`src/rtl/ll_pkt_builder_if.sv`:
```
// ll_pkt_builder_if: descriptor, page allocation, link write and output queue handshakes.
interface ll_pkt_builder_if #(
  parameter int lpsz = 8,
  parameter int cntsz = 5,
  parameter int dsz = 2
);
  localparam int lpdsz = lpsz + 1;
  logic pkt_srdy;
  logic pkt_drdy;
  logic [cntsz-1:0] pkt_npages;
  logic [dsz-1:0] pkt_dest;
  logic par_srdy;
  logic par_drdy;
  logic parr_srdy;
  logic parr_drdy;
  logic [lpsz-1:0] parr_page;
  logic lnp_srdy;
  logic lnp_drdy;
  logic [lpsz+lpdsz-1:0] lnp_pnp;
  logic ip_srdy;
  logic ip_drdy;
  logic [lpsz-1:0] ip_page;
  logic [dsz-1:0] ip_dest;
  logic [cntsz-1:0] ip_npages;
  logic err_zero;
  logic [15:0] pkt_count;
  modport master (
    output pkt_srdy, pkt_npages, pkt_dest, par_drdy, parr_srdy, parr_page, lnp_drdy, ip_drdy,
    input pkt_drdy, par_srdy, parr_drdy, lnp_srdy, lnp_pnp, ip_srdy, ip_page, ip_dest, ip_npages,
    input err_zero, pkt_count
  );
  modport slave (
    input pkt_srdy, pkt_npages, pkt_dest, par_drdy, parr_srdy, parr_page, lnp_drdy, ip_drdy,
    output pkt_drdy, par_srdy, parr_drdy, lnp_srdy, lnp_pnp, ip_srdy, ip_page, ip_dest, ip_npages,
    output err_zero, pkt_count
  );
endinterface

```
`src/rtl/ll_pkt_builder.sv`:
```
// ll_pkt_builder: allocates npages pages per descriptor, links them into a stop-terminated chain
// and enqueues the head page with its destination to the output queue.
module ll_pkt_builder #(
  parameter int lpsz = 8,
  parameter int cntsz = 5,
  parameter int dsz = 2
) (
  input logic clk,
  input logic reset,
  ll_pkt_builder_if.slave b
);
  localparam int lpdsz = lpsz + 1;
  typedef enum logic [2:0] {IDLE, REQ, RESP, LINK, LSTOP, SEND} state_t;
  state_t state, n_state;
  logic [cntsz-1:0] np, n_np, rem, n_rem;
  logic [dsz-1:0] dest, n_dest;
  logic [lpsz-1:0] cur, n_cur, prev, n_prev, head, n_head;
  logic first, n_first;
  logic [15:0] count;
  logic pkt_x, par_x, parr_x, lnp_x, ip_x;
  logic o_pkt_drdy, o_par_srdy, o_parr_drdy, o_lnp_srdy, o_ip_srdy, o_err;
  logic [lpsz+lpdsz-1:0] o_lnp_pnp;
  logic [lpsz-1:0] o_ip_page;
  logic [dsz-1:0] o_ip_dest;
  logic [cntsz-1:0] o_ip_npages;
  assign pkt_x = b.pkt_srdy & b.pkt_drdy;
  assign par_x = b.par_srdy & b.par_drdy;
  assign parr_x = b.parr_srdy & b.parr_drdy;
  assign lnp_x = b.lnp_srdy & b.lnp_drdy;
  assign ip_x = b.ip_srdy & b.ip_drdy;
  assign b.pkt_count = count;
  always_ff @(posedge clk) begin
    if (reset) begin
      state <= IDLE;
      np <= '0;
      rem <= '0;
      dest <= '0;
      cur <= '0;
      prev <= '0;
      head <= '0;
      first <= 1'b0;
      count <= '0;
      b.pkt_drdy <= 1'b0;
      b.par_srdy <= 1'b0;
      b.parr_drdy <= 1'b0;
      b.lnp_srdy <= 1'b0;
      b.lnp_pnp <= '0;
      b.ip_srdy <= 1'b0;
      b.ip_page <= '0;
      b.ip_dest <= '0;
      b.ip_npages <= '0;
      b.err_zero <= 1'b0;
    end else begin
      state <= n_state;
      np <= n_np;
      rem <= n_rem;
      dest <= n_dest;
      cur <= n_cur;
      prev <= n_prev;
      head <= n_head;
      first <= n_first;
      count <= count + {15'd0, ip_x};
      b.pkt_drdy <= o_pkt_drdy;
      b.par_srdy <= o_par_srdy;
      b.parr_drdy <= o_parr_drdy;
      b.lnp_srdy <= o_lnp_srdy;
      b.lnp_pnp <= o_lnp_pnp;
      b.ip_srdy <= o_ip_srdy;
      b.ip_page <= o_ip_page;
      b.ip_dest <= o_ip_dest;
      b.ip_npages <= o_ip_npages;
      b.err_zero <= o_err;
    end
  end
  always_comb begin
    n_state = state;
    n_np = np;
    n_rem = rem;
    n_dest = dest;
    n_cur = cur;
    n_prev = prev;
    n_head = head;
    n_first = first;
    case (state)
      IDLE: if (pkt_x && b.pkt_npages != '0) begin
        n_np = b.pkt_npages;
        n_dest = b.pkt_dest;
        n_rem = b.pkt_npages;
        n_first = 1'b1;
        n_state = REQ;
      end
      REQ: if (par_x) n_state = RESP;
      RESP: if (parr_x) begin
        n_cur = b.parr_page;
        n_rem = rem - cntsz'(1);
        if (first) begin
          n_head = b.parr_page;
          n_prev = b.parr_page;
          n_first = 1'b0;
          n_state = rem == cntsz'(1) ? LSTOP : REQ;
        end else n_state = LINK;
      end
      LINK: if (lnp_x) begin
        n_prev = cur;
        n_state = rem == '0 ? LSTOP : REQ;
      end
      LSTOP: if (lnp_x) n_state = SEND;
      SEND: if (ip_x) n_state = IDLE;
      default: n_state = IDLE;
    endcase
  end
  // Outputs are computed from next-cycle state/data so every port comes straight from a flop.
  always_comb begin
    o_pkt_drdy = n_state == IDLE;
    o_par_srdy = n_state == REQ;
    o_parr_drdy = n_state == RESP;
    o_lnp_srdy = n_state == LINK || n_state == LSTOP;
    o_lnp_pnp = n_state == LINK ? {n_prev, 1'b0, n_cur} :
                n_state == LSTOP ? {n_prev, 1'b1, {lpsz{1'b0}}} : '0;
    o_ip_srdy = n_state == SEND;
    o_ip_page = o_ip_srdy ? n_head : '0;
    o_ip_dest = o_ip_srdy ? n_dest : '0;
    o_ip_npages = o_ip_srdy ? n_np : '0;
    o_err = pkt_x && b.pkt_npages == '0;
  end
endmodule

```
`src/flat_wrapper.sv`:
```
// flat-port wrapper written by rule: the top's interface ports become plain ports
module ll_pkt_builder_flat 
#(
  parameter int lpsz = 8,
  parameter int cntsz = 5,
  parameter int dsz = 2
)
  (clk, reset, b_pkt_srdy, b_pkt_npages, b_pkt_dest, b_par_drdy, b_parr_srdy, b_parr_page, b_lnp_drdy, b_ip_drdy, b_pkt_drdy, b_par_srdy, b_parr_drdy, b_lnp_srdy, b_lnp_pnp, b_ip_srdy, b_ip_page, b_ip_dest, b_ip_npages, b_err_zero, b_pkt_count);
  ll_pkt_builder_if #(.lpsz(lpsz), .cntsz(cntsz), .dsz(dsz)) b_i ();
  input logic clk;
  input logic reset;
  input wire logic [$bits(b_i.pkt_srdy)-1:0] b_pkt_srdy;
  input wire logic [$bits(b_i.pkt_npages)-1:0] b_pkt_npages;
  input wire logic [$bits(b_i.pkt_dest)-1:0] b_pkt_dest;
  input wire logic [$bits(b_i.par_drdy)-1:0] b_par_drdy;
  input wire logic [$bits(b_i.parr_srdy)-1:0] b_parr_srdy;
  input wire logic [$bits(b_i.parr_page)-1:0] b_parr_page;
  input wire logic [$bits(b_i.lnp_drdy)-1:0] b_lnp_drdy;
  input wire logic [$bits(b_i.ip_drdy)-1:0] b_ip_drdy;
  output wire logic [$bits(b_i.pkt_drdy)-1:0] b_pkt_drdy;
  output wire logic [$bits(b_i.par_srdy)-1:0] b_par_srdy;
  output wire logic [$bits(b_i.parr_drdy)-1:0] b_parr_drdy;
  output wire logic [$bits(b_i.lnp_srdy)-1:0] b_lnp_srdy;
  output wire logic [$bits(b_i.lnp_pnp)-1:0] b_lnp_pnp;
  output wire logic [$bits(b_i.ip_srdy)-1:0] b_ip_srdy;
  output wire logic [$bits(b_i.ip_page)-1:0] b_ip_page;
  output wire logic [$bits(b_i.ip_dest)-1:0] b_ip_dest;
  output wire logic [$bits(b_i.ip_npages)-1:0] b_ip_npages;
  output wire logic [$bits(b_i.err_zero)-1:0] b_err_zero;
  output wire logic [$bits(b_i.pkt_count)-1:0] b_pkt_count;
  assign b_i.pkt_srdy = b_pkt_srdy;
  assign b_i.pkt_npages = b_pkt_npages;
  assign b_i.pkt_dest = b_pkt_dest;
  assign b_i.par_drdy = b_par_drdy;
  assign b_i.parr_srdy = b_parr_srdy;
  assign b_i.parr_page = b_parr_page;
  assign b_i.lnp_drdy = b_lnp_drdy;
  assign b_i.ip_drdy = b_ip_drdy;
  assign b_pkt_drdy = b_i.pkt_drdy;
  assign b_par_srdy = b_i.par_srdy;
  assign b_parr_drdy = b_i.parr_drdy;
  assign b_lnp_srdy = b_i.lnp_srdy;
  assign b_lnp_pnp = b_i.lnp_pnp;
  assign b_ip_srdy = b_i.ip_srdy;
  assign b_ip_page = b_i.ip_page;
  assign b_ip_dest = b_i.ip_dest;
  assign b_ip_npages = b_i.ip_npages;
  assign b_err_zero = b_i.err_zero;
  assign b_pkt_count = b_i.pkt_count;
  ll_pkt_builder #(.lpsz(lpsz), .cntsz(cntsz), .dsz(dsz)) u_core (.clk(clk), .reset(reset), .b(b_i));
endmodule
```
`config.mk`:
```
export PLATFORM = ihp-sg13g2
export DESIGN_NAME = ll_pkt_builder_flat
export DESIGN_NICKNAME = d
export VERILOG_FILES = /design/src/rtl/ll_pkt_builder_if.sv /design/src/rtl/ll_pkt_builder.sv /design/src/flat_wrapper.sv
export SDC_FILE = /design/constraint.sdc
export NUM_CORES = 1
export LEC_CHECK = 0
export BUFFER_PORTS_ARGS = -buffer_cell sg13g2_buf_2
export CORE_MARGIN = 20
export CORE_UTILIZATION = 50
export DETAILED_ROUTE_END_ITERATION = 7
export HOLD_SLACK_MARGIN = 0.03
export PLACE_DENSITY_LB_ADDON = 0.15
export SLEW_MARGIN = 20
export SYNTH_ARGS = -nofsm -noshare
export SYNTH_HDL_FRONTEND = slang
export SYNTH_SLANG_ARGS = --single-unit
```
`constraint.sdc`:
```
create_clock -name clk -period 1.8 [get_ports clk]
set_clock_uncertainty 0.2 [all_clocks]
set_input_delay 0.09 -clock clk [delete_from_list [all_inputs] [get_ports clk]]
set_output_delay 0.09 -clock clk [all_outputs]
set_load 0.005 [all_outputs]
```
# After elaboration in Yosys (flattened, before gate mapping)
# Index checks and enable logic that the tools add are counted.
dict set report op_classes {
  addsub 2
  n_eq_ne 13
  n_bitwise 6
  n_mux 31
  reduce_logical 12
}
# op n
set ops {}
lappend ops {{8-bit 2-to-1 mux} 8}
lappend ops {{17-bit 2-to-1 mux} 2}
lappend ops {{3-bit 2-to-1 mux} 9}
lappend ops {{5-bit 2-to-1 mux} 4}
lappend ops {{3-bit case mux with 6 select lines} 1}
lappend ops {{16-bit by 1-bit adder with 16-bit output} 1}
lappend ops {{8-bit case mux with 2 select lines} 1}
lappend ops {{3-bit by 2-bit == test with 1-bit output (second input constant)} 4}
lappend ops {{3-bit == test (second input constant)} 4}
lappend ops {{5-bit zero test} 2}
lappend ops {{5-bit case mux with 2 select lines} 1}
lappend ops {{3-bit by 1-bit == test with 1-bit output (second input constant)} 2}
lappend ops {{3-bit zero test} 2}
lappend ops {{1-bit AND} 5}
lappend ops {{5-bit by 1-bit == test with 1-bit output (second input constant)} 1}
lappend ops {{5-bit nonzero test} 1}
lappend ops {{5-bit by 1-bit subtractor with 5-bit output (second input constant)} 1}
lappend ops {{2-bit 2-to-1 mux} 2}
lappend ops {{2-bit by 1-bit inequality test with 1-bit output (second input constant)} 2}
lappend ops {{2-bit OR reduction} 2}
lappend ops {{3-bit AND reduction} 1}
lappend ops {{1-bit logical AND} 2}
lappend ops {{1-bit 2-to-1 mux} 2}
lappend ops {{1-bit case mux with 2 select lines} 1}
lappend ops {{other kinds (3)} 3}
dict set report totals {
  word_cells 84
  reg_bits 94
  inputBits 22
}

# Logic depth before layout (Yosys ltp)
# Gate-level depths: netlist of run 1.
dict set report logic_depth {
  depth_word 8
  depth_mapped 8
}

# Worst setup path before layout of run 1
# Ideal clock, no wire load.
dict set report synth_path {
  path_kind {register to register}
  startpoint {register u_core.state[0]}
  endpoint {register, netlist name u_core.b.lnp_pnp[3]}
  synth_period_minus_slack_ns 1.398
  path_slack_ns 0.402
  stages_incl_launch_ff 8
  setup_time_ns 0.116
  arrival_ns 1.081
  cell_sequence {dfrbpq_1 > buf_8 > or2_1 > nor3_2 > a221oi_1 > a221oi_1 > buf_2 > and2_1}
}
dict set report synth_between {
  elab_chain_cells 4
  word_cells_on_any_way 16
}
# item line_no
set synth_rtl {}
lappend synth_rtl {{from (decl)} ll_pkt_builder.sv:14} ;# state_t state, n_state;
lappend synth_rtl {{from (signal assigned)} ll_pkt_builder.sv:54} ;# state <= n_state;
lappend synth_rtl {{3-bit == test (tied with other cells)} ll_pkt_builder.sv:84} ;# case (state)
lappend synth_rtl {{3-bit case mux with 6 select lines} ll_pkt_builder.sv:84}
lappend synth_rtl {{3-bit by 2-bit == test with 1-bit output} ll_pkt_builder.sv:118} ;# o_lnp_pnp = n_state == LINK ? {n_prev, 1'b0, n_cur} :
lappend synth_rtl {{17-bit 2-to-1 mux (*)} ll_pkt_builder.sv:118}
# Mark *: on every way between the ends. The rest lies on a longest branch, timed or not.
# A chain may end at the register's enable or synchronous reset.

# Worst setup path after layout of run 1
dict set report layout_path {
  startpoint {register, netlist name u_core.b.parr_drdy}
  endpoint {register u_core.head[6]}
}
dict set report layout_between {
  elab_chain_cells 3
}
# item line_no
set layout_rtl {}
lappend layout_rtl {{1-bit AND} ll_pkt_builder.sv:28} ;# assign parr_x = b.parr_srdy & b.parr_drdy;
lappend layout_rtl {{8-bit 2-to-1 mux} ll_pkt_builder.sv:93} ;# RESP: if (parr_x) begin
lappend layout_rtl {{8-bit 2-to-1 mux} ll_pkt_builder.sv:84}
lappend layout_rtl {{to (signal assigned)} ll_pkt_builder.sv:60} ;# head <= n_head;
lappend layout_rtl {{to (decl)} ll_pkt_builder.sv:17} ;# logic [lpsz-1:0] cur, n_cur, prev, n_prev, head, n_head;
# Every way passes these cells.

==> key figures, run 1 <==
Status
  • Status: complete, but fails checks
  • Failing checks: fanout limit

Pwr
  • Flop pwr share: 0.678
  • Clock share of power: 0.276
  • Switch share: 0.146
  • P_int: approximately 3.6 mW
  • Combinational share of power: 0.046
  • Net Switching: just over 0.6 mW
  • Power density over cell area: 441 nW/um^2
  • Worst VDD drop: 7.35 mV
  • Leak: 343 nW

Yosys
  • Top_reg_cell synth: dfrbpq_1
  • Netlist Area Pre-Place: roughly 7400 sq um
  • Top cells by area, synth: dfrbpq_1 (62%), nand2_1 (4.5%), nor2_1 (4.0%)
  • Yosys warning count: 1
  • Cell taking the most area after synthesis: dfrbpq_1
  • Area share of the largest cell type after synthesis: 0.621
  • Post-synth cell types: 34
  • Synth Instances: 381
  • Count leader, synth: dfrbpq_1
  • Register bit total from synthesis: 94
  • Register area share after synthesis: 0.621
  • Post-synth top cells: dfrbpq_1 (94), nand2_1 (46), nor2_1 (41)
  • Avg Inst Size Synth: 19.5 sq um

STA
  • Unrepaired setup endpoints after global routing: false
  • Final Critical Period: 1.74 ns
  • Fin. max-slew vios: 0
  • FMAX: ~0.58 GHz
  • Final worst slack: 0.0626 ns
  • # setup viols final: 0
  • Setup TNS Final: 0 ns
  • Slew headroom: 0.835
  • Fin crit share: 0.965
  • Max-fanout violation count: 1
  • Slew @ Worst Pin: 0.413 ns
  • Hold Fails Final Rpt: 0

Global routing
  • Vias in the first global route: 3,293
  • Largest net degree at the start of global routing: 17
  • First-pass GRT wire length: 21,700 um
  • Total GRT Usage: 0.0732
  • Initial antenna violation count: 0
  • Congestion Overflow GR: 0

Route
  • DRT antenna net count: 0
  • Metal4 wire len: slightly below 500 um
  • Post-Route WL: 13,800 um
  • 1st-pass router iterations: 4
  • # DRC: 0
  • WL Metal2: 7740 um
  • WL Metal3: between 5000 and 6000 um
  • DR iter-0 viols: 159
  • Via count: ~3,200
  • Via density: ~5.3
  • Drt wl/cell: 23.0 um

Critical path
  • Crit path DAT: 1.76 ns
  • Crit end category: flip-flop
  • Crit path required time: 1.82 ns
  • CP max stage cell: dlygate4sd3_1
  • CP dominant cell by count: buf_1
  • Critical path, cell by cell: nand3_1 -> buf_1 -> nor3_2 -> buf_1 -> nand2_1 -> a21oi_1 -> dlygate4sd3_1
  • CP delay by family, top: buffers and inverters
  • Crit Path Max Fanout: 7
  • Buffers and inverters on the worst path: 3
  • Largest stage delay, worst path: 0.39 ns
  • Crit path launch type: flip-flop
  • Crit path kind: reg2reg

Floorplan
  • I/O pin count: 76
  • Starting Density: 0.521
  • Die Span Y: 162 um
  • Tapcells: 0
  • Die area: roughly 26,000 sq um
  • Cell Rows: 31
  • Die width: between 150 and 200 um
  • Core Footprint: 14,200 sq um

Place
  • Dpl hpwl: 10,600 um
  • IO Port Bufs: between 70 and 80
  • Worst slack at placement: ~0.18 ns
  • Gpl congestion: 0.520
  • DP Cell Count: 556
  • Placed cell areas: 8790 sq um

Clock network
  • Latest clock arrival within the worst-skew pair: 0.34 ns
  • CTS Root Cell: buf_4
  • CTS HTree Levels: 4
  • Clock-pin slew on the worst setup and hold paths: 0.04 ns
  • Max clock buf depth: 2
  • CTS tree: built
  • Clock buffer count from CTS: 17
  • CTS sink count: 94

Finish
  • Antenna cell count: 0
  • # nets final: 622
  • Share of cells above drive strength 1: 0.170
  • Post-Layout Cell Count: 600
  • Multi-input logic area: 2600 sq um
  • Fillers: 691
  • Synth-to-Final Area Change: 29.2%
  • Final instance area: 9590 sq um
  • Register area: 4600 sq um

Min path
  • Worst min-delay path category: reg2reg

Run
  • Max-cap violations: 0
[logic make-up after synthesis]
kind of cell / Yosys count / synth area share
other cells: 1 / 0.000978
xor+xnor: 16 / 0.0313
compound gates: 50 / 0.0719
flops: 94 / 0.621
simple gates: 186 / 0.227
mux: 8 / 0.0196
buf+inv: 26 / 0.0286
[state kept, by name (all words and copies together) (netlist names), 5 cells and up]
register and flops:
u_core.b.ip_page 8, u_core.b.lnp_pnp 17, u_core.rem 5, u_core.np 5, u_core.b.pkt_count 16, u_core.head 8
u_core.prev 8, u_core.cur 8, u_core.b.ip_npages 5
[worst min-delay path: stages, from the launching register on]
cell      delay (ns)
dfrbpq_1        0.17
nand2_1         0.03
a21oi_1         0.06
[layer usage]
layer / share of wire / track usage / up-vias
Metal1: - / - / 1739
Metal2: 0.56 / 0.194 / 1365
Metal3: 0.40 / 0.106 / 77
Metal4: 0.035 / 0.00314 / 0
Metal5: 0 / 0 / -
[power groups by stage]
stage | registers (mW) | logic [mW] | clock network (mW)
after detailed placement | 2.90 | 0.160 | 0
after CTS | 2.87 | 0.189 | 1.20
after floorplan | 2.89 | 0.109 | 0
after global routing | 2.87 | 0.216 | 1.27
after global placement | 2.90 | 0.159 | 0
final | 2.87 | 0.195 | 1.17
[layout make-up]
type | count | area share
clock buffer | 17 | 0.0409
timing repair buffer | 126 | 0.132
tie | 94 | 0.0711
clock inverter | 2 | 0.00114
sequential | 94 | 0.480
inverter | 7 | 0.00397
multi-input combinational | 260 | 0.271
[timing repair]
| item | 4_1_cts | 5_1_grt |
|---|---|---|
| setup endpoints to repair | 0 | 1 |
| hold endpoints to repair | 89 | 0 |
| hold buffers | 23 | 0 |
| gates resized for setup | 0 | 2 |
| setup buffers | 0 | 2 |
[worst paths after layout]
path | slack, ns | cells past startpoint | startpoint | endpoint
worst max-delay path | 0.06 | 7 | u_core.b.parr_drdy | u_core.head[6]
worst min-delay path | 0.10 | 2 | u_core.head[7] | u_core.head[7]
worst max register to register | 0.06 | 7 | u_core.b.parr_drdy | u_core.head[6]
worst min register to register | 0.10 | 2 | u_core.head[7] | u_core.head[7]
[cells in the final DEF (no fill, tap or decap), types with 4 or more instances in the layout]
master,instances
mux2_1,8
nand4_1,11
and2_1,23
and3_1,8
nand2_1,46
and4_1,8
nor4_1,10
tiehi,94
buf_1,25
nor2b_1,10
o21ai_1,8
nor3_1,6
nor2_1,41
a21o_1,4
dfrbpq_1,94
buf_2,78
a221oi_1,10
buf_8,16
nand3_1,11
dlygate4sd3_1,23
xnor2_1,7
xor2_1,9
inv_1,9
a21oi_1,24
[stage by stage]
stage                     hold slack (ns)  power, mW  utilization
after floorplan                  -0.00192       3.00            -
after global placement             0.0895       3.06        0.618
after detailed placement           0.0912       3.06        0.618
after CTS                           0.107       4.26        0.673
after global routing                0.126       4.35        0.674
final                               0.104       4.23        0.674
Note: power is estimated with default switching activity, not from simulation.
==> run 2, diff against run 1 <==
CORE_UTILIZATION = 30   (was 50)
==> run 2 against run 1 <==
Effect of this change: the flow still finishes with violations (fanout limit); critical path depth did not move; combinational power barely moved; clock-buffer cell count did not move; design area rose by 4.5%; global-route usage fell by 2.1 points; total power rose by 19%; clock power rose by 68%; sequential power barely moved; worst setup slack improved by 0.062 ns; fmax rose by 3.7%; flip-flop and latch count did not move; hold slack got worse by 0.057 ns.
==> key figures, run 2 (synthesized netlist as in run 1, its figures left out) <==
Status
  • Status: complete, but fails checks
  • Failing checks: fanout limit

Critical path
  • Worst reg2reg path endpoint: u_core.head[4]
  • Crit path launch type: flip-flop
  • R2R Setup Slk: about 0.12 ns
  • Crit Path Max Fanout: 8
  • Crit path kind: reg2reg
  • CP delay by family, top: buffers and inverters
  • Worst Setup SP: u_core.b.parr_drdy
  • Setup crit end: u_core.head[4]
  • Crit path required time: between 1.5 and 2 ns
  • Largest stage delay, worst path: 0.39 ns
  • Critical path, cell by cell: nand3_1 -> or3_1 -> buf_2 -> buf_1 -> nand2_1 -> a21oi_1 -> dlygate4sd3_1
  • Worst Reg-to-Reg Cells: 7
  • Crit path DAT: 1.66 ns
  • Crit end category: flip-flop
  • Levels on crit path: 7
  • CP max stage cell: dlygate4sd3_1
  • Buffers and inverters on the worst path: 3
  • Reg-to-reg startpoint: u_core.b.parr_drdy

STA
  • FMAX: 0.597 GHz
  • # setup viols final: 0
  • Hold slack: between 0.04 and 0.05 ns
  • Slew @ Worst Pin: roughly 0.35 ns
  • Fin crit share: 0.931
  • Fin. max-slew vios: 0
  • Unrepaired setup endpoints after global routing: true
  • Final Critical Period: 1.68 ns
  • Slew headroom: 0.859
  • Hold Fails Final Rpt: 0
  • Max-fanout violation count: 1

Pwr
  • Leak: 912 nW
  • Worst VDD drop: 12.6 mV
  • Power density over cell area: 502 nW/um^2
  • Total power: 5.03 mW

Clock network
  • CTS tree: built
  • CTS sink count: 94
  • Latest clock arrival within the worst-skew pair: 0.31 ns
  • Clock-pin slew on the worst setup and hold paths: roughly 0.030 ns
  • CTS Root Cell: buf_8
  • Clock buffer count from CTS: 17
  • CTS HTree Levels: 4
  • Max clock buf depth: 2

Place
  • IO Port Bufs: 75
  • Gpl congestion: ~0.54
  • DP Cell Count: 557
  • Dpl hpwl: 11,500 um

Finish
  • Top reg by flops: u_core.b.lnp_pnp
  • Most frequent cells in the layout: dfrbpq_1 (94), tiehi (94), buf_2 (79)
  • Post-Layout Cell Count: between 600 and 700
  • Number of flip-flops in the largest register: 17
  • Synth-to-Final Area Change: 35.1%
  • Antenna cell count: 0
  • Share of cells above drive strength 1: 0.171
  • # nets final: between 600 and 700
  • Fillers: 1,447

Global routing
  • Vias in the first global route: ~3,300
  • Total GRT Usage: 0.0526
  • Congestion Overflow GR: 0
  • GRT Metal2 Usage: 0.133
  • Initial antenna violation count: 0
  • Largest net degree at the start of global routing: 17
  • GR Layer Usage Metal3: 0.0834
  • Metal4 usage: 0
  • Gr busiest metal: Metal2
  • First-pass GRT wire length: 22,700 um

Floorplan
  • I/O pin count: 76
  • Die area: 38,900 sq um
  • Starting Density: 0.313
  • Core Footprint: 23,700 sq um
  • Die Span Y: 197 um
  • Die width: a little under 200 um
  • Tapcells: 0
  • Cell Rows: 40

Route
  • 1st-pass router iterations: 4
  • DR iter-0 viols: 201
  • DRT antenna net count: 0
  • Drt wl/cell: 24.0 um
  • Via count: 3,086
  • Post-Route WL: roughly 15,000 um
  • # DRC: 0
  • Via density: 5.08

Run
  • Max-cap violations: 0

Min path
  • Worst min-delay path category: in2reg
==> run 2: changes by cell type in the layout (fill, tap and decap cells not counted) <==
cell and change:
buf_1 +6, buf_16 +16, buf_2 +1, buf_4 -1
buf_8 -14, inv_1 -1, inv_2 +1, or3_1 +1
or3_2 -1
==> run 2: stage by stage <==
step           TNS, ns  utilization  instance area, sq um  setup slack (ns)
4_1_cts              0        0.419                  9940            0.0601
2_1_floorplan        0            -                  8100             0.402
6_report             0        0.422                 10000             0.125
3_3_place_gp         0        0.371                  8800             0.192
3_5_place_dp         0        0.371                  8800             0.155
5_1_grt        -0.0206        0.422                 10000           -0.0163
==> run 2: area by class of cell <==
cell class	instances	area, sq um	share of cell area
clock buffers	17	749	0.0748
clock inverters	2	10.9	0.00109
inverters	7	39.9	0.00398
multi-input cells	260	2600	0.259
flip-flops and latches	94	4600	0.459
tie cells	94	682	0.0681
repair buffers	134	1340	0.134
==> run 2: timing repair <==
item	CTS	global route
endpoints found under the setup margin	0	18
hold endpoints to repair	85	0
hold buffers	23	0
gates resized for setup	0	3
setup buffers	0	9
==> run 2: layer usage <==
metal	wire length, um	up-vias
Metal3	6530	23
Metal2	7990	1316
Metal1	-	1747
Metal4	86	0
Metal5	0	-
==> run 2: worst register-to-register path: stages, from the launching register on <==
cell,delay (ns)
dfrbpq_1,0.21
nand3_1,0.17
or3_1,0.21
buf_2,0.13
buf_1,0.12
nand2_1,0.05
a21oi_1,0.07
dlygate4sd3_1,0.39
==> run 2: how the worst min path moves through the flow <==
stage	from	end	cells past startpoint
finish	b_lnp_drdy	u_core.state[2]	5
global route	b_lnp_drdy	u_core.state[2]	5
CTS	b_lnp_drdy	u_core.state[2]	5
detailed placement	u_core.head[3]	u_core.head[3]	2
global placement	u_core.head[7]	u_core.head[7]	2
floorplan	b_pkt_srdy	u_core.b.err_zero	2
==> run 2: where the power goes <==
group / switching (mW) / total (mW) / internal [mW]
clock network: 0.627 / 1.96 / 1.33
logic: 0.113 / 0.198 / 0.0850
registers: 0.0112 / 2.87 / 2.86
total: 0.751 / 5.03 / 4.28
==> run 3, diff against run 2 <==
GPL_TIMING_DRIVEN = 0   (was default)
==> run 3 against run 2 <==
Effect of this change: the run still ends with fanout limit unresolved; hold slack better by 0.049 ns; die area stayed put; utilization is 0.70 points higher.
==> key figures, run 3 (synthesized netlist as in run 1, its figures left out) <==
Place
  • IO Port Bufs: 74
  • Dpl hpwl: 12,300 um
  • Gpl congestion: 0.532
  • DP Cell Count: 566
  • Worst slack at placement: -0.303 ns
  • Placed cell areas: around 8900 sq um

STA
  • Hold slack: 0.0968 ns
  • FMAX: 0.589 GHz
  • Unrepaired setup endpoints after global routing: false
  • Final Critical Period: approximately 1.7 ns
  • Max-fanout violation count: 1
  • Fin crit share: 0.942
  • Slew @ Worst Pin: around 0.35 ns
  • Final worst slack: around 0.10 ns
  • Fin. max-slew vios: 0
  • # setup viols final: 0
  • Slew headroom: 0.860
  • Hold Fails Final Rpt: 0

Floorplan
  • Cell Rows: 40
  • Die Span Y: 197 um
  • Tapcells: 0
  • Die area: 38,900 sq um
  • I/O pin count: 76
  • Core Footprint: 23,700 sq um
  • Starting Density: 0.313
  • Die width: between 150 and 200 um

Route
  • DR iter-0 viols: 167
  • WL Metal3: roughly 7100 um
  • Top Layer Used: Metal5
  • Metal4 wire len: 369 um
  • Post-Route WL: 15,700 um
  • Via count: between 3,000 and 4,000
  • WL Metal2: ~8200 um
  • DRT antenna net count: 0
  • Drt wl/cell: 25.4 um
  • Via density: 5.21
  • 1st-pass router iterations: 4
  • # DRC: 0

Finish
  • Post-Layout Cell Count: about 600
  • Most frequent cells in the layout: dfrbpq_1 (94), tiehi (94), buf_2 (86)
  • Number of flip-flops in the largest register: 17
  • Antenna cell count: 0
  • Final instance area: 10,200 sq um
  • # nets final: 640
  • Top reg by flops: u_core.b.lnp_pnp
  • Synth-to-Final Area Change: 37.3%
  • Share of cells above drive strength 1: 0.194

Critical path
  • Setup crit end: u_core.b.lnp_pnp[14]
  • Crit path kind: reg2reg
  • Worst Reg-to-Reg Cells: 11
  • Crit path DAT: 1.65 ns
  • Reg-to-reg startpoint: u_core.state[0]
  • Crit path required time: roughly 1.8 ns
  • Buffers and inverters on the worst path: 6
  • Levels on crit path: 11
  • CP max stage cell: and4_1
  • R2R Setup Slk: between 0.1 and 0.15 ns
  • CP dominant cell by count: buf_2
  • Worst Setup SP: u_core.state[0]
  • Critical path, cell by cell: buf_8 -> buf_2 -> nor2_2 -> and4_1 -> buf_4 -> buf_4 -> a21oi_2 -> and4_1 -> buf_2 -> buf_2 -> nor4_1
  • Crit end category: flip-flop
  • Crit path launch type: flip-flop
  • CP delay by family, top: buffers and inverters
  • Largest stage delay, worst path: 0.19 ns
  • Crit Path Max Fanout: 8
  • Worst reg2reg path endpoint: u_core.b.lnp_pnp[14]

Clock network
  • Max clock buf depth: 2
  • CTS sink count: 94
  • Latest clock arrival within the worst-skew pair: around 0.30 ns
  • Clock buffer count from CTS: 17
  • Clock-pin slew on the worst setup and hold paths: 0.03 ns
  • CTS HTree Levels: 4
  • CTS tree: built
  • CTS Root Cell: buf_8

Pwr
  • Total power: 5.05 mW
  • Leak: 896 nW
  • Combinational share of power: 0.043
  • Power density over cell area: ~500 nW/um^2
  • Switch share: 0.150
  • Worst VDD drop: 17.5 mV
  • P_int: 4.29 mW
  • Flop pwr share: 0.569
  • Clock share of power: 0.388
  • Net Switching: ~0.75 mW

Status
  • Status: complete, but fails checks
  • Failing checks: fanout limit

Global routing
  • First-pass GRT wire length: 24,100 um
  • Largest net degree at the start of global routing: 17
  • Vias in the first global route: 3,481
  • Congestion Overflow GR: 0
  • Initial antenna violation count: 0
  • Total GRT Usage: 0.0562

Run
  • Max-cap violations: 0

Min path
  • Worst min-delay path category: reg2reg
-- run 3: changes by cell type in the layout (fill, tap and decap cells not counted), moves of 2 or more --
cell           previous run  this run
buf_1                    31        28
buf_2                    79        86
dlygate4sd3_1            23        25
nor4_1                   10         8
buf_4                     0         4
nor4_2                    1         3
-- run 3: repair_timing --
item | in CTS | in global routing
endpoints found under the hold margin | 78 | 0
hold buffers | 25 | 0
gates resized for setup | 12 | 4
setup endpoints to repair | 27 | 25
setup buffers | 2 | 7
pin swaps | 4 | 5
-- run 3: layer usage --
layer,track usage,vias up
Metal5,0,-
Metal4,0.00114,2
Metal1,-,1774
Metal2,0.136,1390
Metal3,0.0926,56
-- run 3: worst min-delay path, cell delays in order (launching register included) --
cell and delay, ns:
dfrbpq_1 0.17, nand2_1 0.03, a21oi_1 0.06
-- run 3: through the flow --
stage | setup TNS (ns) | util
after global placement | 0 | 0.369
after detailed placement | -2.97 | 0.375
after CTS | 0 | 0.427
after global routing | 0 | 0.429
final | 0 | 0.429
after floorplan | 0 | -
-- run 3: area by class of cell --
type / count / area, sq um
fill: 1471 / 13500
sequential: 94 / 4600
multi-input combinational: 260 / 2630
timing repair buffer: 126 / 1310
clock buffer: 17 / 749
tie: 94 / 682
buffer: 18 / 167
inverter: 7 / 39.9
clock inverter: 2 / 10.9
-- run 3: worst min-delay path by stage --
| stage | start | end | slack [ns] | cells after the start |
|---|---|---|---|---|
| after floorplan | b_pkt_srdy | u_core.b.err_zero | -0.002 | 2 |
| after global placement | u_core.head[7] | u_core.head[7] | 0.09 | 2 |
| after detailed placement | reset | u_core.head[0] | 0.06 | 2 |
| after CTS | u_core.head[0] | u_core.head[0] | 0.10 | 2 |
| after global routing | u_core.head[2] | u_core.head[2] | 0.13 | 2 |
| final | u_core.head[1] | u_core.head[1] | 0.1 | 2 |
-- run 3: power by group through the flow --
| stage | clock network [mW] | registers [mW] | logic [mW] |
|---|---|---|---|
| 2_1_floorplan | 0 | 2.89 | 0.109 |
| 3_3_place_gp | 0 | 2.90 | 0.164 |
| 3_5_place_dp | 0 | 2.90 | 0.174 |
| 4_1_cts | 2.01 | 2.87 | 0.209 |
| 5_1_grt | 2.08 | 2.87 | 0.242 |
| 6_report | 1.96 | 2.87 | 0.217 |
